<file path="src/rtl/mem_write_arbiter_if.sv">
// Request/acknowledge and memory write bus between the two requesters and the
// shared memory write port. The requester side drives master, the arbiter slave.
// Signals: req0/addr0/data0/ack0 (CPU), req1/addr1/data1/ack1 (I/O),
//          mem_write/mem_addr/mem_data (to memory), busy (arbiter status).
interface mem_write_arbiter_if #(
  parameter int DATA_W = 16,
  parameter int ADDR_W = 8
);
  logic              req0;
  logic [ADDR_W-1:0] addr0;
  logic [DATA_W-1:0] data0;
  logic              ack0;
  logic              req1;
  logic [ADDR_W-1:0] addr1;
  logic [DATA_W-1:0] data1;
  logic              ack1;
  logic              mem_write;
  logic [ADDR_W-1:0] mem_addr;
  logic [DATA_W-1:0] mem_data;
  logic              busy;

  modport master (
    output req0, addr0, data0, req1, addr1, data1,
    input  ack0, ack1, mem_write, mem_addr, mem_data, busy
  );

  modport slave (
    input  req0, addr0, data0, req1, addr1, data1,
    output ack0, ack1, mem_write, mem_addr, mem_data, busy
  );
endinterface

</file>
<file path="src/rtl/mem_write_arbiter.sv">
// Two-port arbiter/sequencer for the shared memory write port: grants one
// requester, holds mem_write for WAIT_CYCLES cycles, then pulses that port's ack.
// Latency: req sampled at edge E -> mem_write E..E+WAIT_CYCLES-1, ack at E+WAIT_CYCLES.
// Backpressure: requests are only sampled in IDLE; a requester holds req until ack.
// Ports: i_clock, i_reset (async, active-high), io_bus (mem_write_arbiter_if.slave).
// Build option: define MEMARB_ROUND_ROBIN_EN for round-robin tie-break; otherwise
// port 0 always wins ties.
module mem_write_arbiter #(
  parameter int DATA_W      = 16,
  parameter int ADDR_W      = 8,
  parameter int WAIT_CYCLES = 2
) (
  input  logic                 i_clock,
  input  logic                 i_reset,
  mem_write_arbiter_if.slave   io_bus
);

  typedef enum logic [1:0] {
    ST_IDLE  = 2'd0,
    ST_WRITE = 2'd1,
    ST_ACK   = 2'd2
  } state_t;

  localparam logic [3:0] CNT_LOAD = 4'(WAIT_CYCLES - 1);

  state_t            r_state;
  logic [3:0]        r_cnt;
  logic              r_grant;      // port owning the current access
  logic              r_mem_write;
  logic [ADDR_W-1:0] r_mem_addr;
  logic [DATA_W-1:0] r_mem_data;
  logic              r_ack0;
  logic              r_ack1;
  logic              r_busy;
  logic              w_pick1;      // 1 when port 1 wins this IDLE sample
  logic              w_any_req;

`ifdef MEMARB_ROUND_ROBIN_EN
  logic              r_last_grant; // most recent winner; reset to 1 so the first tie goes to port 0
`endif

  assign w_any_req = io_bus.req0 | io_bus.req1;

  always_comb begin
    w_pick1 = 1'b0;
    if (io_bus.req1 && !io_bus.req0) begin
      w_pick1 = 1'b1;
    end else if (io_bus.req1 && io_bus.req0) begin
`ifdef MEMARB_ROUND_ROBIN_EN
      w_pick1 = ~r_last_grant;
`else
      w_pick1 = 1'b0;
`endif
    end
  end

  always_ff @(posedge i_clock or posedge i_reset) begin
    if (i_reset) begin
      r_state      <= ST_IDLE;
      r_cnt        <= 4'd0;
      r_grant      <= 1'b0;
      r_mem_write  <= 1'b0;
      r_mem_addr   <= '0;
      r_mem_data   <= '0;
      r_ack0       <= 1'b0;
      r_ack1       <= 1'b0;
      r_busy       <= 1'b0;
`ifdef MEMARB_ROUND_ROBIN_EN
      r_last_grant <= 1'b1;
`endif
    end else begin
      case (r_state)
        ST_IDLE: begin
          if (w_any_req) begin
            r_grant     <= w_pick1;
            r_mem_addr  <= w_pick1 ? io_bus.addr1 : io_bus.addr0;
            r_mem_data  <= w_pick1 ? io_bus.data1 : io_bus.data0;
            r_mem_write <= 1'b1;
            r_cnt       <= CNT_LOAD;
            r_busy      <= 1'b1;
            r_state     <= ST_WRITE;
`ifdef MEMARB_ROUND_ROBIN_EN
            r_last_grant <= w_pick1;
`endif
          end
        end

        ST_WRITE: begin
          // Address/data are held; only the counter moves until it expires.
          if (r_cnt == 4'd0) begin
            r_mem_write <= 1'b0;
            r_ack0      <= ~r_grant;
            r_ack1      <= r_grant;
            r_state     <= ST_ACK;
          end else begin
            r_cnt <= r_cnt - 4'd1;
          end
        end

        ST_ACK: begin
          // Requests are deliberately ignored here so the requester can drop req
          // on the ack edge without being granted a second time.
          r_ack0  <= 1'b0;
          r_ack1  <= 1'b0;
          r_busy  <= 1'b0;
          r_state <= ST_IDLE;
        end

        default: begin
          r_ack0      <= 1'b0;
          r_ack1      <= 1'b0;
          r_busy      <= 1'b0;
          r_mem_write <= 1'b0;
          r_state     <= ST_IDLE;
        end
      endcase
    end
  end

  assign io_bus.mem_write = r_mem_write;
  assign io_bus.mem_addr  = r_mem_addr;
  assign io_bus.mem_data  = r_mem_data;
  assign io_bus.ack0      = r_ack0;
  assign io_bus.ack1      = r_ack1;
  assign io_bus.busy      = r_busy;

endmodule

</file>
<file path="src/flat_wrapper.sv">
// flat-port wrapper written by rule: the top's interface ports become plain ports
module mem_write_arbiter_flat 
#(
  parameter int DATA_W      = 16,
  parameter int ADDR_W      = 8,
  parameter int WAIT_CYCLES = 2
)
  (i_clock, i_reset, io_bus_req0, io_bus_addr0, io_bus_data0, io_bus_req1, io_bus_addr1, io_bus_data1, io_bus_ack0, io_bus_ack1, io_bus_mem_write, io_bus_mem_addr, io_bus_mem_data, io_bus_busy);
  mem_write_arbiter_if #(.DATA_W(DATA_W), .ADDR_W(ADDR_W)) io_bus_i ();
  input  logic i_clock;
  input  logic i_reset;
  input wire logic [$bits(io_bus_i.req0)-1:0] io_bus_req0;
  input wire logic [$bits(io_bus_i.addr0)-1:0] io_bus_addr0;
  input wire logic [$bits(io_bus_i.data0)-1:0] io_bus_data0;
  input wire logic [$bits(io_bus_i.req1)-1:0] io_bus_req1;
  input wire logic [$bits(io_bus_i.addr1)-1:0] io_bus_addr1;
  input wire logic [$bits(io_bus_i.data1)-1:0] io_bus_data1;
  output wire logic [$bits(io_bus_i.ack0)-1:0] io_bus_ack0;
  output wire logic [$bits(io_bus_i.ack1)-1:0] io_bus_ack1;
  output wire logic [$bits(io_bus_i.mem_write)-1:0] io_bus_mem_write;
  output wire logic [$bits(io_bus_i.mem_addr)-1:0] io_bus_mem_addr;
  output wire logic [$bits(io_bus_i.mem_data)-1:0] io_bus_mem_data;
  output wire logic [$bits(io_bus_i.busy)-1:0] io_bus_busy;
  assign io_bus_i.req0 = io_bus_req0;
  assign io_bus_i.addr0 = io_bus_addr0;
  assign io_bus_i.data0 = io_bus_data0;
  assign io_bus_i.req1 = io_bus_req1;
  assign io_bus_i.addr1 = io_bus_addr1;
  assign io_bus_i.data1 = io_bus_data1;
  assign io_bus_ack0 = io_bus_i.ack0;
  assign io_bus_ack1 = io_bus_i.ack1;
  assign io_bus_mem_write = io_bus_i.mem_write;
  assign io_bus_mem_addr = io_bus_i.mem_addr;
  assign io_bus_mem_data = io_bus_i.mem_data;
  assign io_bus_busy = io_bus_i.busy;
  mem_write_arbiter #(.DATA_W(DATA_W), .ADDR_W(ADDR_W), .WAIT_CYCLES(WAIT_CYCLES)) u_core (.i_clock(i_clock), .i_reset(i_reset), .io_bus(io_bus_i));
endmodule
</file>
<file path="config.mk">
export PLATFORM = asap7
export DESIGN_NAME = mem_write_arbiter_flat
export DESIGN_NICKNAME = d
export VERILOG_FILES = /design/src/rtl/mem_write_arbiter_if.sv /design/src/rtl/mem_write_arbiter.sv /design/src/flat_wrapper.sv
export SDC_FILE = /design/constraint.sdc
export NUM_CORES = 1
export LEC_CHECK = 0
export BUFFER_PORTS_ARGS = -buffer_cell BUFx2_ASAP7_75t_R
export CAP_MARGIN = 20
export CORE_MARGIN = 2.5
export CORE_UTILIZATION = 45
export CORNER = TC
export DETAILED_ROUTE_END_ITERATION = 8
export PLACE_DENSITY_LB_ADDON = 0.25
export SLEW_MARGIN = 30
export SYNTH_ARGS = -nofsm -noshare
export SYNTH_HDL_FRONTEND = slang
export SYNTH_SLANG_ARGS = --single-unit
</file>
<file path="constraint.sdc">
# times in ps, capacitances in fF
create_clock -name i_clock -period 210 [get_ports i_clock]
set_clock_uncertainty 5 [all_clocks]
set_input_delay 10.5 -clock i_clock [delete_from_list [all_inputs] [get_ports i_clock]]
set_output_delay 10.5 -clock i_clock [all_outputs]
set_load 2 [all_outputs]
</file>
==> flow_summary.json, run 1 <==
{
  "status": "finished with violations",
  "violations": "setup timing",
  "mappedNetlistArea_um2": 31.57,
  "postSynthCellCount": 214,
  "gp_congestion": 0.5281,
  "setup.worst_path.start": "u_core.r_state[0]",
  "wl_m2_um": 296,
  "synth_simple_gate_area_share_pct": 17.92,
  "xor_and_xnor_fraction_of_the_mapped_netlist_area_pct": 0,
  "route.m3.wl_um": 416,
  "ctsHtreeMaxLevel": 2,
  "design.core.area_um2": 67.36,
  "finalPower_mw": 1.236,
  "post_synth_main_area_contributors": "DFFASRHQNx1 42%, OA31x2 17%, OA21x2 7.8%, AND3x1 7.2%, OR2x2 6.7%",
  "final_area_um2": 46.10,
  "avgViaCountPerCell": 5.965,
  "globalRouteTotalUtil_pct": 6.034,
  "critical_path.max_stage_delay_ps": 69,
  "synth_top_cell_area_share_pct": 42.03,
  "post_dp_cell_area_um2": 41.36,
  "max-slew-margin-rel_pct": 62.76,
  "dp_hpwl_um": 654.3,
  "seq_area_frac_synth_pct": 42.03,
  "setup-violations-final": 17,
  "post_synth_fa_ha_maj_area_fraction_pct": 0,
  "criticalPathCategory": "flop to flop",
  "fin_cells": 455,
  "timing.hold.ws_ps": 2.338,
  "final_common_cell": "BUFx2",
  "synth_compound_area_share_pct": 30.02,
  "portBuffers": 79,
  "cts_inserted_buffers": 5,
  "period_needed_ps": 211.5,
  "maximum_vdd_drop_mv": 6.312,
  "max_cap_viol_count": 0,
  "timing.critical_path.to_type": "flop",
  "drive_above_1_share_pct": 61.27,
  "least_setup_slack_across_all_paths_after_layout_ps": -1.524,
  "final_nets": 446,
  "power_per_cell_area_mw_per_mm2": 26820,
  "worst_setup_hold_path_clk_slew_ps": 32,
  "regToRegStartpoint": "u_core.r_state[0]",
  "worst_skew_pair.late_latency_ps": 51,
  "maxClockFrequency_mhz": 4728,
  "m4_length_um": 104,
  "cp.buffers_inverters": 1,
  "die_w_um": 13.38,
  "layout-area-overhead-vs-synth_pct": 46.05,
  "routed_wirelength_um": 883,
  "clock_sink_count": 35,
  "route.vias.total": 2714,
  "synth_comb_area_leader": "compound AO/OA/AOI/OAI gates",
  "initial_core_util_pct": 46.86,
  "yosysTopAreaCell": "DFFASRHQNx1",
  "routedWlPerCell_um": 1.941,
  "cts_buffer_depth": 2,
  "cts_root_buffer": "BUFx2",
  "placedCellCount": 394,
  "layout_worst_path_cycle_share_pct": 100.7,
  "drc": 0,
  "critical_path.slowest_cell": "DFFASRHQNx1",
  "drt_iter0_drc": 38,
  "hold_viol": 0,
  "die_area_um2": 178.9,
  "slew_violations": 0,
  "grt_pass1_vias": 2675,
  "die-height_um": 13.38,
  "yosys_register_bits": 35,
  "share_of_the_core_filled_with_cells_pct": 68.44,
  "critical_path.startpoint_type": "flop",
  "yosys_warnings": 1,
  "hold_class": "input pin to async pin",
  "path_max_fanout": 8,
  "post_synth.cell_area_avg_um2": 0.1475,
  "req_time_crit_path_ps": 252,
  "yosys.cell_types.count": 23,
  "cts_tree": "done",
  "gr-total-overflow": 0,
  "cp_top_family": "compound AO/OA/AOI/OAI gates",
  "totalNegativeSetupSlack_ps": -10.21,
  "number_of_standard_cell_rows_in_the_floorplan": 30,
  "timing.critical_path.arrival_ps": 253,
  "leakagePower_nw": 31.89,
  "tightestPinTransition_ps": 119.2,
  "rsz_0062_raised_after_global_routing": "true",
  "pre_cts_ws_ps": 1.809,
  "top_level_ports": 80,
  "layout.cells.most_common_list": "135 x BUFx2, 36 x INVx1, 35 x DFFASRHQNx1, 35 x TIEHIx1, 26 x AND3x1",
  "rrSetupSlack_ps": -2,
  "route.antenna.remaining_nets": 0,
  "grt_max_degree": 36,
  "drt_first_pass_iters": 4,
  "grt_first_pass_wirelength_um": 1376,
  "antenna_cells": 0,
  "path_cells": "OA211x2 > BUFx6f > OR2x2 > OA31x2"
}
-- sequential cells by signal (all words and copies together), names as in the netlist --
register,flops
u_core.io_bus.mem_addr,8
u_core.r_grant,1
u_core.io_bus.busy,1
u_core.r_state,2
u_core.io_bus.ack0,1
u_core.io_bus.mem_write,1
u_core.io_bus.mem_data,16
u_core.io_bus.ack1,1
u_core.r_cnt,4
-- worst reg2reg max path: cells and delay by family, from the launching register on --
| kind | cells | stage delay, ps |
|---|---|---|
| compound gates | 2 | 82 |
| flops | 1 | 69 |
| buf+inv | 1 | 27 |
| simple gates | 1 | 24 |
-- Yosys cell counts --
library cell	n
OR4x1	1
AO21x1	2
OAI21x1	2
DFFASRHQNx1	35
OA31x2	24
TIEHIx1	1
AOI211x1	2
BUFx2	9
OA211x2	2
NOR2x1	1
AND2x2	3
AO31x2	1
OA21x2	24
BUFx3	3
INVx1	37
OR2x2	24
BUFx6f	4
OR3x1	2
AOI22x1	3
AO32x1	1
AND3x1	26
AND4x1	3
NAND2x1	4
-- cell families (layout without fill, tap and decap cells) --
| family | count (synthesis) | in the layout |
|---|---|---|
| other cells | 1 | 35 |
| buf+inv | 53 | 200 |
| flops | 35 | 35 |
| compound gates | 61 | 61 |
| simple gates | 64 | 64 |
-- worst paths after layout --
check	endpoint	cells past startpoint
worst min-delay path	u_core.r_cnt[0]	4
worst max register to register	u_core.io_bus.mem_addr[5]	4
worst min register to register	u_core.io_bus.mem_write	1
worst max-delay path	u_core.io_bus.mem_addr[5]	4
min in group i_clock	u_core.r_grant	3
max in group asynchronous	u_core.io_bus.mem_data[3]	4
-- layout make-up --
class,instances,area (µm²)
Sequential cell,35,13.27
Multi-Input combinational cell,125,15.13
Timing Repair Buffer,155,12.00
Clock buffer,8,0.7873
Tap cell,60,1.750
Fill cell,348,21.26
Inverter,37,1.633
Tie cell,35,1.531
-- report_power, final --
part | switching [mW] | total, mW | internal, mW
clock network | 0.0622 | 0.123 | 0.0606
logic | 0.339 | 0.745 | 0.406
registers | 0.0343 | 0.369 | 0.334
-- layer usage --
layer	up-vias	part of all wire [%]	track usage [%]
M1	1043	-	-
M2	1436	34	11.81
M3	186	47	12.10
M4	49	12	2.716
M5	0	7.4	2.790
M6	0	0	0
M7	-	0	0
-- what timing repair did --
action / in CTS / in global routing
pin swaps: 1 / 3
endpoints found under the setup margin: 17 / 29
hold endpoints to repair: 60 / 0
hold buffers: 50 / 0
gates resized for setup: 3 / 0
setup buffers: 2 / 1
gates cloned: 1 / 0
Note: power is estimated with default switching activity, not from simulation.
==> inputs of run 2 (changes only) <==
- clock period: 210 -> 270 ps (I/O delays scaled with it)
==> run 2 against run 1 <==
Against the previous run:
- the run now ends clean
- sequential share of layout area up 0.94 points
- total power down 22%
- worst hold slack better by 0.51 ps
- maximum frequency down 20%
- combinational power down 20%
- utilization down 2.2 points
- non-clock buffer count down 11
- global-route usage down 0.45 points
- largest cell class unchanged
==> flow_summary.json, run 2 (same netlist as run 1, synthesis figures left out) <==
{
  "seqCellArea_um2": 13.27,
  "die_w_um": 13.38,
  "status": "finished, final reports clean",
  "cp.buffers_inverters": 1,
  "drive_above_1_share_pct": 59.90,
  "postCtsSetupRepairBufs": 0,
  "worst_skew_pair.late_latency_ps": 53,
  "final_area_um2": 44.64,
  "post_dp_cell_area_um2": 39.96,
  "final_common_cell": "BUFx2",
  "clock_sink_count": 35,
  "layout-area-overhead-vs-synth_pct": 41.43,
  "grt_pass1_vias": 2499,
  "critical_path.max_stage_delay_ps": 87,
  "timing.critical_path.to_type": "flop",
  "maximum_vdd_drop_mv": 4.395,
  "dp_hpwl_um": 622.5,
  "layout_worst_path_cycle_share_pct": 97.98,
  "ctsHtreeMaxLevel": 2,
  "route.vias.total": 2589,
  "cts_root_buffer": "BUFx2",
  "critical_path.slowest_cell": "OA211x2",
  "drt_iter0_drc": 76,
  "gr-total-overflow": 0,
  "design.core.area_um2": 67.36,
  "share_of_the_core_filled_with_cells_pct": 66.28,
  "avgViaCountPerCell": 5.831,
  "maxClockFrequency_mhz": 3780,
  "placedCellCount": 380,
  "initial_core_util_pct": 46.86,
  "totalNegativeSetupSlack_ps": 0,
  "worst_setup_hold_path_clk_slew_ps": 35,
  "globalRouteTotalUtil_pct": 5.586,
  "period_needed_ps": 264.5,
  "cts_inserted_buffers": 5,
  "tightestPinTransition_ps": 112.0,
  "cts_tree": "done",
  "antenna_cells": 0,
  "cp_top_family": "compound AO/OA/AOI/OAI gates",
  "max-slew-margin-rel_pct": 64.99,
  "routed_wirelength_um": 838,
  "path_max_fanout": 29,
  "rsz_0062_raised_after_global_routing": "false",
  "fin_cells": 444,
  "max_cap_viol_count": 0,
  "drt_first_pass_iters": 2,
  "criticalPathCategory": "flop to flop",
  "final_nets": 435,
  "grt_first_pass_wirelength_um": 1272,
  "path_cells": "OA211x2 > OR2x2 > OA31x2 > BUFx2",
  "grt_max_degree": 36,
  "leakagePower_nw": 29.62,
  "die_area_um2": 178.9,
  "portBuffers": 79,
  "drc": 0,
  "power_per_cell_area_mw_per_mm2": 21610,
  "layout.cells.most_common_list": "140 x BUFx2, 37 x INVx1, 35 x DFFASRHQNx1, 35 x TIEHIx1, 26 x AND3x1",
  "timing.critical_path.arrival_ps": 309,
  "route.antenna.remaining_nets": 0,
  "nFillCells": 349,
  "largest_register_ff_count": 16,
  "hold_viol": 0,
  "critical_path.startpoint_type": "flop",
  "routedWlPerCell_um": 1.887,
  "req_time_crit_path_ps": 315,
  "hold_class": "input pin to async pin",
  "number_of_standard_cell_rows_in_the_floorplan": 30,
  "slew_violations": 0,
  "setup-violations-final": 0,
  "multi_input_gate_area_um2": 15.13,
  "top_level_ports": 80,
  "gp_congestion": 0.5373,
  "cts_buffer_depth": 2,
  "die-height_um": 13.38
}
## run 2: changes by cell type in the layout (fill, tap and decap cells not counted), moves of 2 or more
cell    previous run  this run
BUFx8              2         0
BUFx2            135       140
BUFx6f             5         2
BUFx3             20         7
INVx3              0         2
## run 2: repair_timing
item / CTS / global route
hold buffers: 51 / 5
resized for setup: 0 / 0
endpoints found under the hold margin: 59 / 5
## run 2: through the flow
step	hold slack (ps)	power [mW]	setup WS, ps
6_report	2.845	0.9645	5.461
5_1_grt	0.1518	1.005	0.7934
4_1_cts	0.1990	0.9682	9.891
3_5_place_dp	50.40	0.8106	31.85
3_3_place_gp	50.13	0.8050	35.49
2_1_floorplan	32.86	0.6967	51.47
## run 2: worst reg2reg max path, stage by stage (launching register included)
cell         delay [ps]
DFFASRHQNx1          77
OA211x2              87
OR2x2                48
OA31x2               26
BUFx2                19
## run 2: final cells by class
cell class | count | area share (%)
multi-input cells | 125 | 33.90
flip-flops and latches | 35 | 29.72
repair buffers | 144 | 24.07
well taps | 60 | 3.919
inverters | 37 | 3.625
tie cells | 35 | 3.429
clock buffers | 5 | 0.8165
clock inverters | 3 | 0.5225
## run 2: final timing paths
kind,start,end,slack [ps],cells past startpoint
hold reg to reg,u_core.io_bus.mem_write,u_core.io_bus.mem_write,51,1
hold / removal,i_reset,u_core.io_bus.mem_addr[2],3,4
max in group asynchronous,i_reset,u_core.io_bus.mem_data[10],220,4
setup / recovery,u_core.r_state[0],u_core.io_bus.mem_data[14],5,4
setup reg to reg,u_core.r_state[0],u_core.io_bus.mem_data[14],5,4
min in group i_clock,io_bus_data1[15],u_core.io_bus.mem_data[15],4,4
## run 2: layer usage
metal / track usage [%] / vias up / wire, µm
M4: 2.694 / 63 / 98
M3: 10.83 / 143 / 383
M7: 0 / - / 0
M1: - / 1021 / -
M5: 2.970 / 2 / 78
M2: 10.87 / 1360 / 277
M6: 0 / 0 / 0
## run 2: power by group
group | internal, mW | switching [mW]
Sequential | 0.260 | 0.0304
Clock | 0.0238 | 0.0551
Combinational | 0.331 | 0.264
==> inputs of run 3 (changes only) <==
- ABC_AREA: unset -> 1
- CORE_MARGIN: 2.5 -> 1
==> run 3 against run 2 <==
Against the previous run:
- critical endpoint is now u_core.io_bus.mem_data[4]
- maximum frequency up 0.76%
- setup slack better by 2.0 ps
- cell count is 5.2% higher
- utilization is 6.6 points higher
- global-route usage is 3.1 points higher
- sequential share of layout area fell by 0.22 points
==> flow_summary.json, run 3 <==
{
  "status": "finished, final reports clean",
  "grt_first_pass_wirelength_um": 1124,
  "worst_skew_pair.late_latency_ps": 52,
  "ctsHtreeMaxLevel": 2,
  "postSynthCellCount": 194,
  "yosysTopAreaCell": "DFFASRHQNx1",
  "synth_ff_type": "DFFASRHQNx1",
  "die_area_um2": 98.72,
  "period_needed_ps": 262.6,
  "m4_length_um": 74,
  "timing.critical_path.arrival_ps": 294,
  "portBuffers": 79,
  "rrSetupSlack_ps": 7,
  "synth.cells.most_frequent": "38 x INVx1, 35 x DFFASRHQNx1, 29 x NOR2x1",
  "critical_path.startpoint_type": "flop",
  "yosys_warnings": 1,
  "cts_buffer_depth": 2,
  "route.vias.total": 2586,
  "post_synth_main_area_contributors": "DFFASRHQNx1 47%, OAI22x1 12%, OAI21x1 12%, NOR2x1 9.0%, INVx1 5.9%",
  "leakagePower_nw": 29.77,
  "number_of_standard_cell_rows_in_the_floorplan": 29,
  "drt_iter0_drc": 74,
  "combinationalPowerShare_pct": 57.2,
  "antenna_cells": 0,
  "hold_path_end": "u_core.io_bus.mem_data[11]",
  "initial_core_util_pct": 45.91,
  "post_synth.cell_area_avg_um2": 0.1461,
  "grt_util_m2_pct": 17.55,
  "drc": 0,
  "routedWlPerCell_um": 1.418,
  "post-synth-top-count-cell": "INVx1",
  "worst_r2r_endpoint": "u_core.io_bus.mem_data[4]",
  "layout_worst_path_cycle_share_pct": 97.24,
  "routed_wirelength_um": 662,
  "route.m3.wl_um": 335,
  "largest_register_ff_count": 16,
  "yosys_register_bits": 35,
  "gr-total-overflow": 0,
  "cts_tree": "done",
  "gp_congestion": 0.5354,
  "cts_inserted_buffers": 5,
  "synth_top_cell_area_share_pct": 46.81,
  "power_per_cell_area_mw_per_mm2": 21180,
  "timing.critical_path.to_type": "flop",
  "max_cap_viol_count": 0,
  "grtUsagem4_pct": 3.805,
  "tightestPinTransition_ps": 108.0,
  "cell_internal_pwr_mw": 0.5494,
  "timing.hold.ws_ps": 6.078,
  "grt_max_degree": 40,
  "clock_sink_count": 35,
  "maximum_vdd_drop_mv": 7.368,
  "setup-violations-final": 0,
  "drive_above_1_share_pct": 49.14,
  "startpoint_of_the_lowest_slack_hold_path": "io_bus_data0[11]",
  "design.core.area_um2": 61.73,
  "post_cts_resized": 0,
  "rsz_0062_raised_after_global_routing": "false",
  "final_nets": 460,
  "die-height_um": 9.936,
  "avgViaCountPerCell": 5.537,
  "max-slew-margin-rel_pct": 66.26,
  "r2r.worst_path.cells": 6,
  "die_w_um": 9.936,
  "slew_violations": 0,
  "req_time_crit_path_ps": 302,
  "top_level_ports": 80,
  "worst_setup_hold_path_clk_slew_ps": 33,
  "hold_class": "input pin to flop",
  "maxClockFrequency_mhz": 3809,
  "final_common_cell": "BUFx2",
  "p_clk_share_pct": 9.7,
  "gr-max-usage-layer": "M3",
  "mappedNetlistArea_um2": 28.34,
  "hold_path_depth": 5,
  "totalNegativeSetupSlack_ps": 0,
  "globalRouteTotalUtil_pct": 8.690,
  "switching_power_as_a_share_of_total_power_pct": 42.32,
  "yosys.cell_types.count": 19,
  "criticalPathCategory": "flop to flop",
  "seq_area_frac_synth_pct": 46.81,
  "wl_m2_um": 223,
  "power.net_switching_mw": 0.4031,
  "layout-area-overhead-vs-synth_pct": 58.69,
  "route.antenna.remaining_nets": 0,
  "regToRegStartpoint": "u_core.r_state[1]",
  "hold_viol": 0,
  "layout.cells.most_common_list": "183 x BUFx2, 38 x INVx1, 35 x DFFASRHQNx1, 35 x TIEHIx1, 29 x NOR2x1",
  "power.sequential.fraction_pct": 33.1,
  "cts_root_buffer": "BUFx2",
  "ys_async_sr_fraction_pct": 100.0,
  "drt_first_pass_iters": 2,
  "gr-usage-m3_pct": 18.48,
  "dp_hpwl_um": 424.6,
  "grt_pass1_vias": 2575,
  "path_max_fanout": 39
}
## run 3: cell types whose count changed in the layout (fill, tap and decap cells not counted), moves of 4 or more
cell     delta
OR2x2      -23
OA21x2     -24
OA31x2     -24
OAI21x1    +26
NOR2x1     +28
OAI22x1    +24
AOI21x1     +4
AND3x1     -26
BUFx2      +43
NAND3x1     +5
## run 3: logic make-up (layout without fill, tap and decap cells)
logic type	count (synthesis)	in the layout	share of synthesized area, %
AND/OR/NAND/NOR	49	49	17.23
AO/OA/AOI/OAI	59	59	26.65
flip-flops	35	35	46.81
buffers and inverters	50	231	9.156
other	1	35	0.1543
## run 3: layout make-up
cell class / count / area [µm²]
tap: 58 / 1.691
sequential: 35 / 13.27
tie: 35 / 1.531
inverter: 40 / 1.779
fill: 296 / 16.75
multi-input combinational: 108 / 12.44
timing repair buffer: 183 / 13.56
clock buffer: 8 / 0.7144
## run 3: power groups by stage
stage | Sequential, mW | Combinational (mW) | Clock [mW]
global placement | 0.320 | 0.441 | 0
global route | 0.320 | 0.572 | 0.0958
floorplan | 0.311 | 0.345 | 0
detailed placement | 0.320 | 0.446 | 0
CTS | 0.316 | 0.537 | 0.0932
finish | 0.315 | 0.545 | 0.0921
## run 3: worst max path at each step
| stage | to | slack [ps] | from |
|---|---|---|---|
| 5_1_grt | u_core.io_bus.mem_data[4] | 2 | u_core.r_state[1] |
| 6_report | u_core.io_bus.mem_data[4] | 7 | u_core.r_state[1] |
| 3_3_place_gp | u_core.io_bus.mem_data[11] | 40 | u_core.r_state[0] |
| 2_1_floorplan | u_core.io_bus.mem_addr[7] | 47 | u_core.r_state[0] |
| 4_1_cts | u_core.io_bus.mem_data[4] | 14 | u_core.r_state[0] |
| 3_5_place_dp | u_core.io_bus.mem_data[8] | 37 | u_core.r_state[0] |
## run 3: critical path: stages, from the launching register on
cell	delay (ps)
DFFASRHQNx1	73
NAND2x1	20
NOR2x2	18
BUFx6f	41
OAI21x1	27
OAI22x1	16
BUFx2	25
## run 3: layer usage
layer | part of all wire [%] | vias up
M7 | 0 | -
M6 | 0 | 0
M4 | 11 | 42
M5 | 4.2 | 0
M3 | 51 | 164
M2 | 34 | 1368
M1 | - | 1012
## run 3: repair_timing
item                                    CTS  global route
endpoints found under the setup margin    0            11
hold buffers                             97             0
setup buffers                             0             1
hold endpoints to repair                 59             0
## run 3: per-stage QoR
stage | power [mW] | util [%] | instance area (µm²) | instances | setup WS (ps)
after floorplan | 0.6558 | - | 29.83 | 228 | 47.46
after global placement | 0.7618 | 60.11 | 37.11 | 361 | 40.10
after detailed placement | 0.7664 | 60.11 | 37.11 | 361 | 36.57
after CTS | 0.9459 | 72.72 | 44.89 | 466 | 14.39
after global routing | 0.9876 | 72.86 | 44.98 | 467 | 1.927
final | 0.9525 | 72.86 | 44.98 | 467 | 7.448
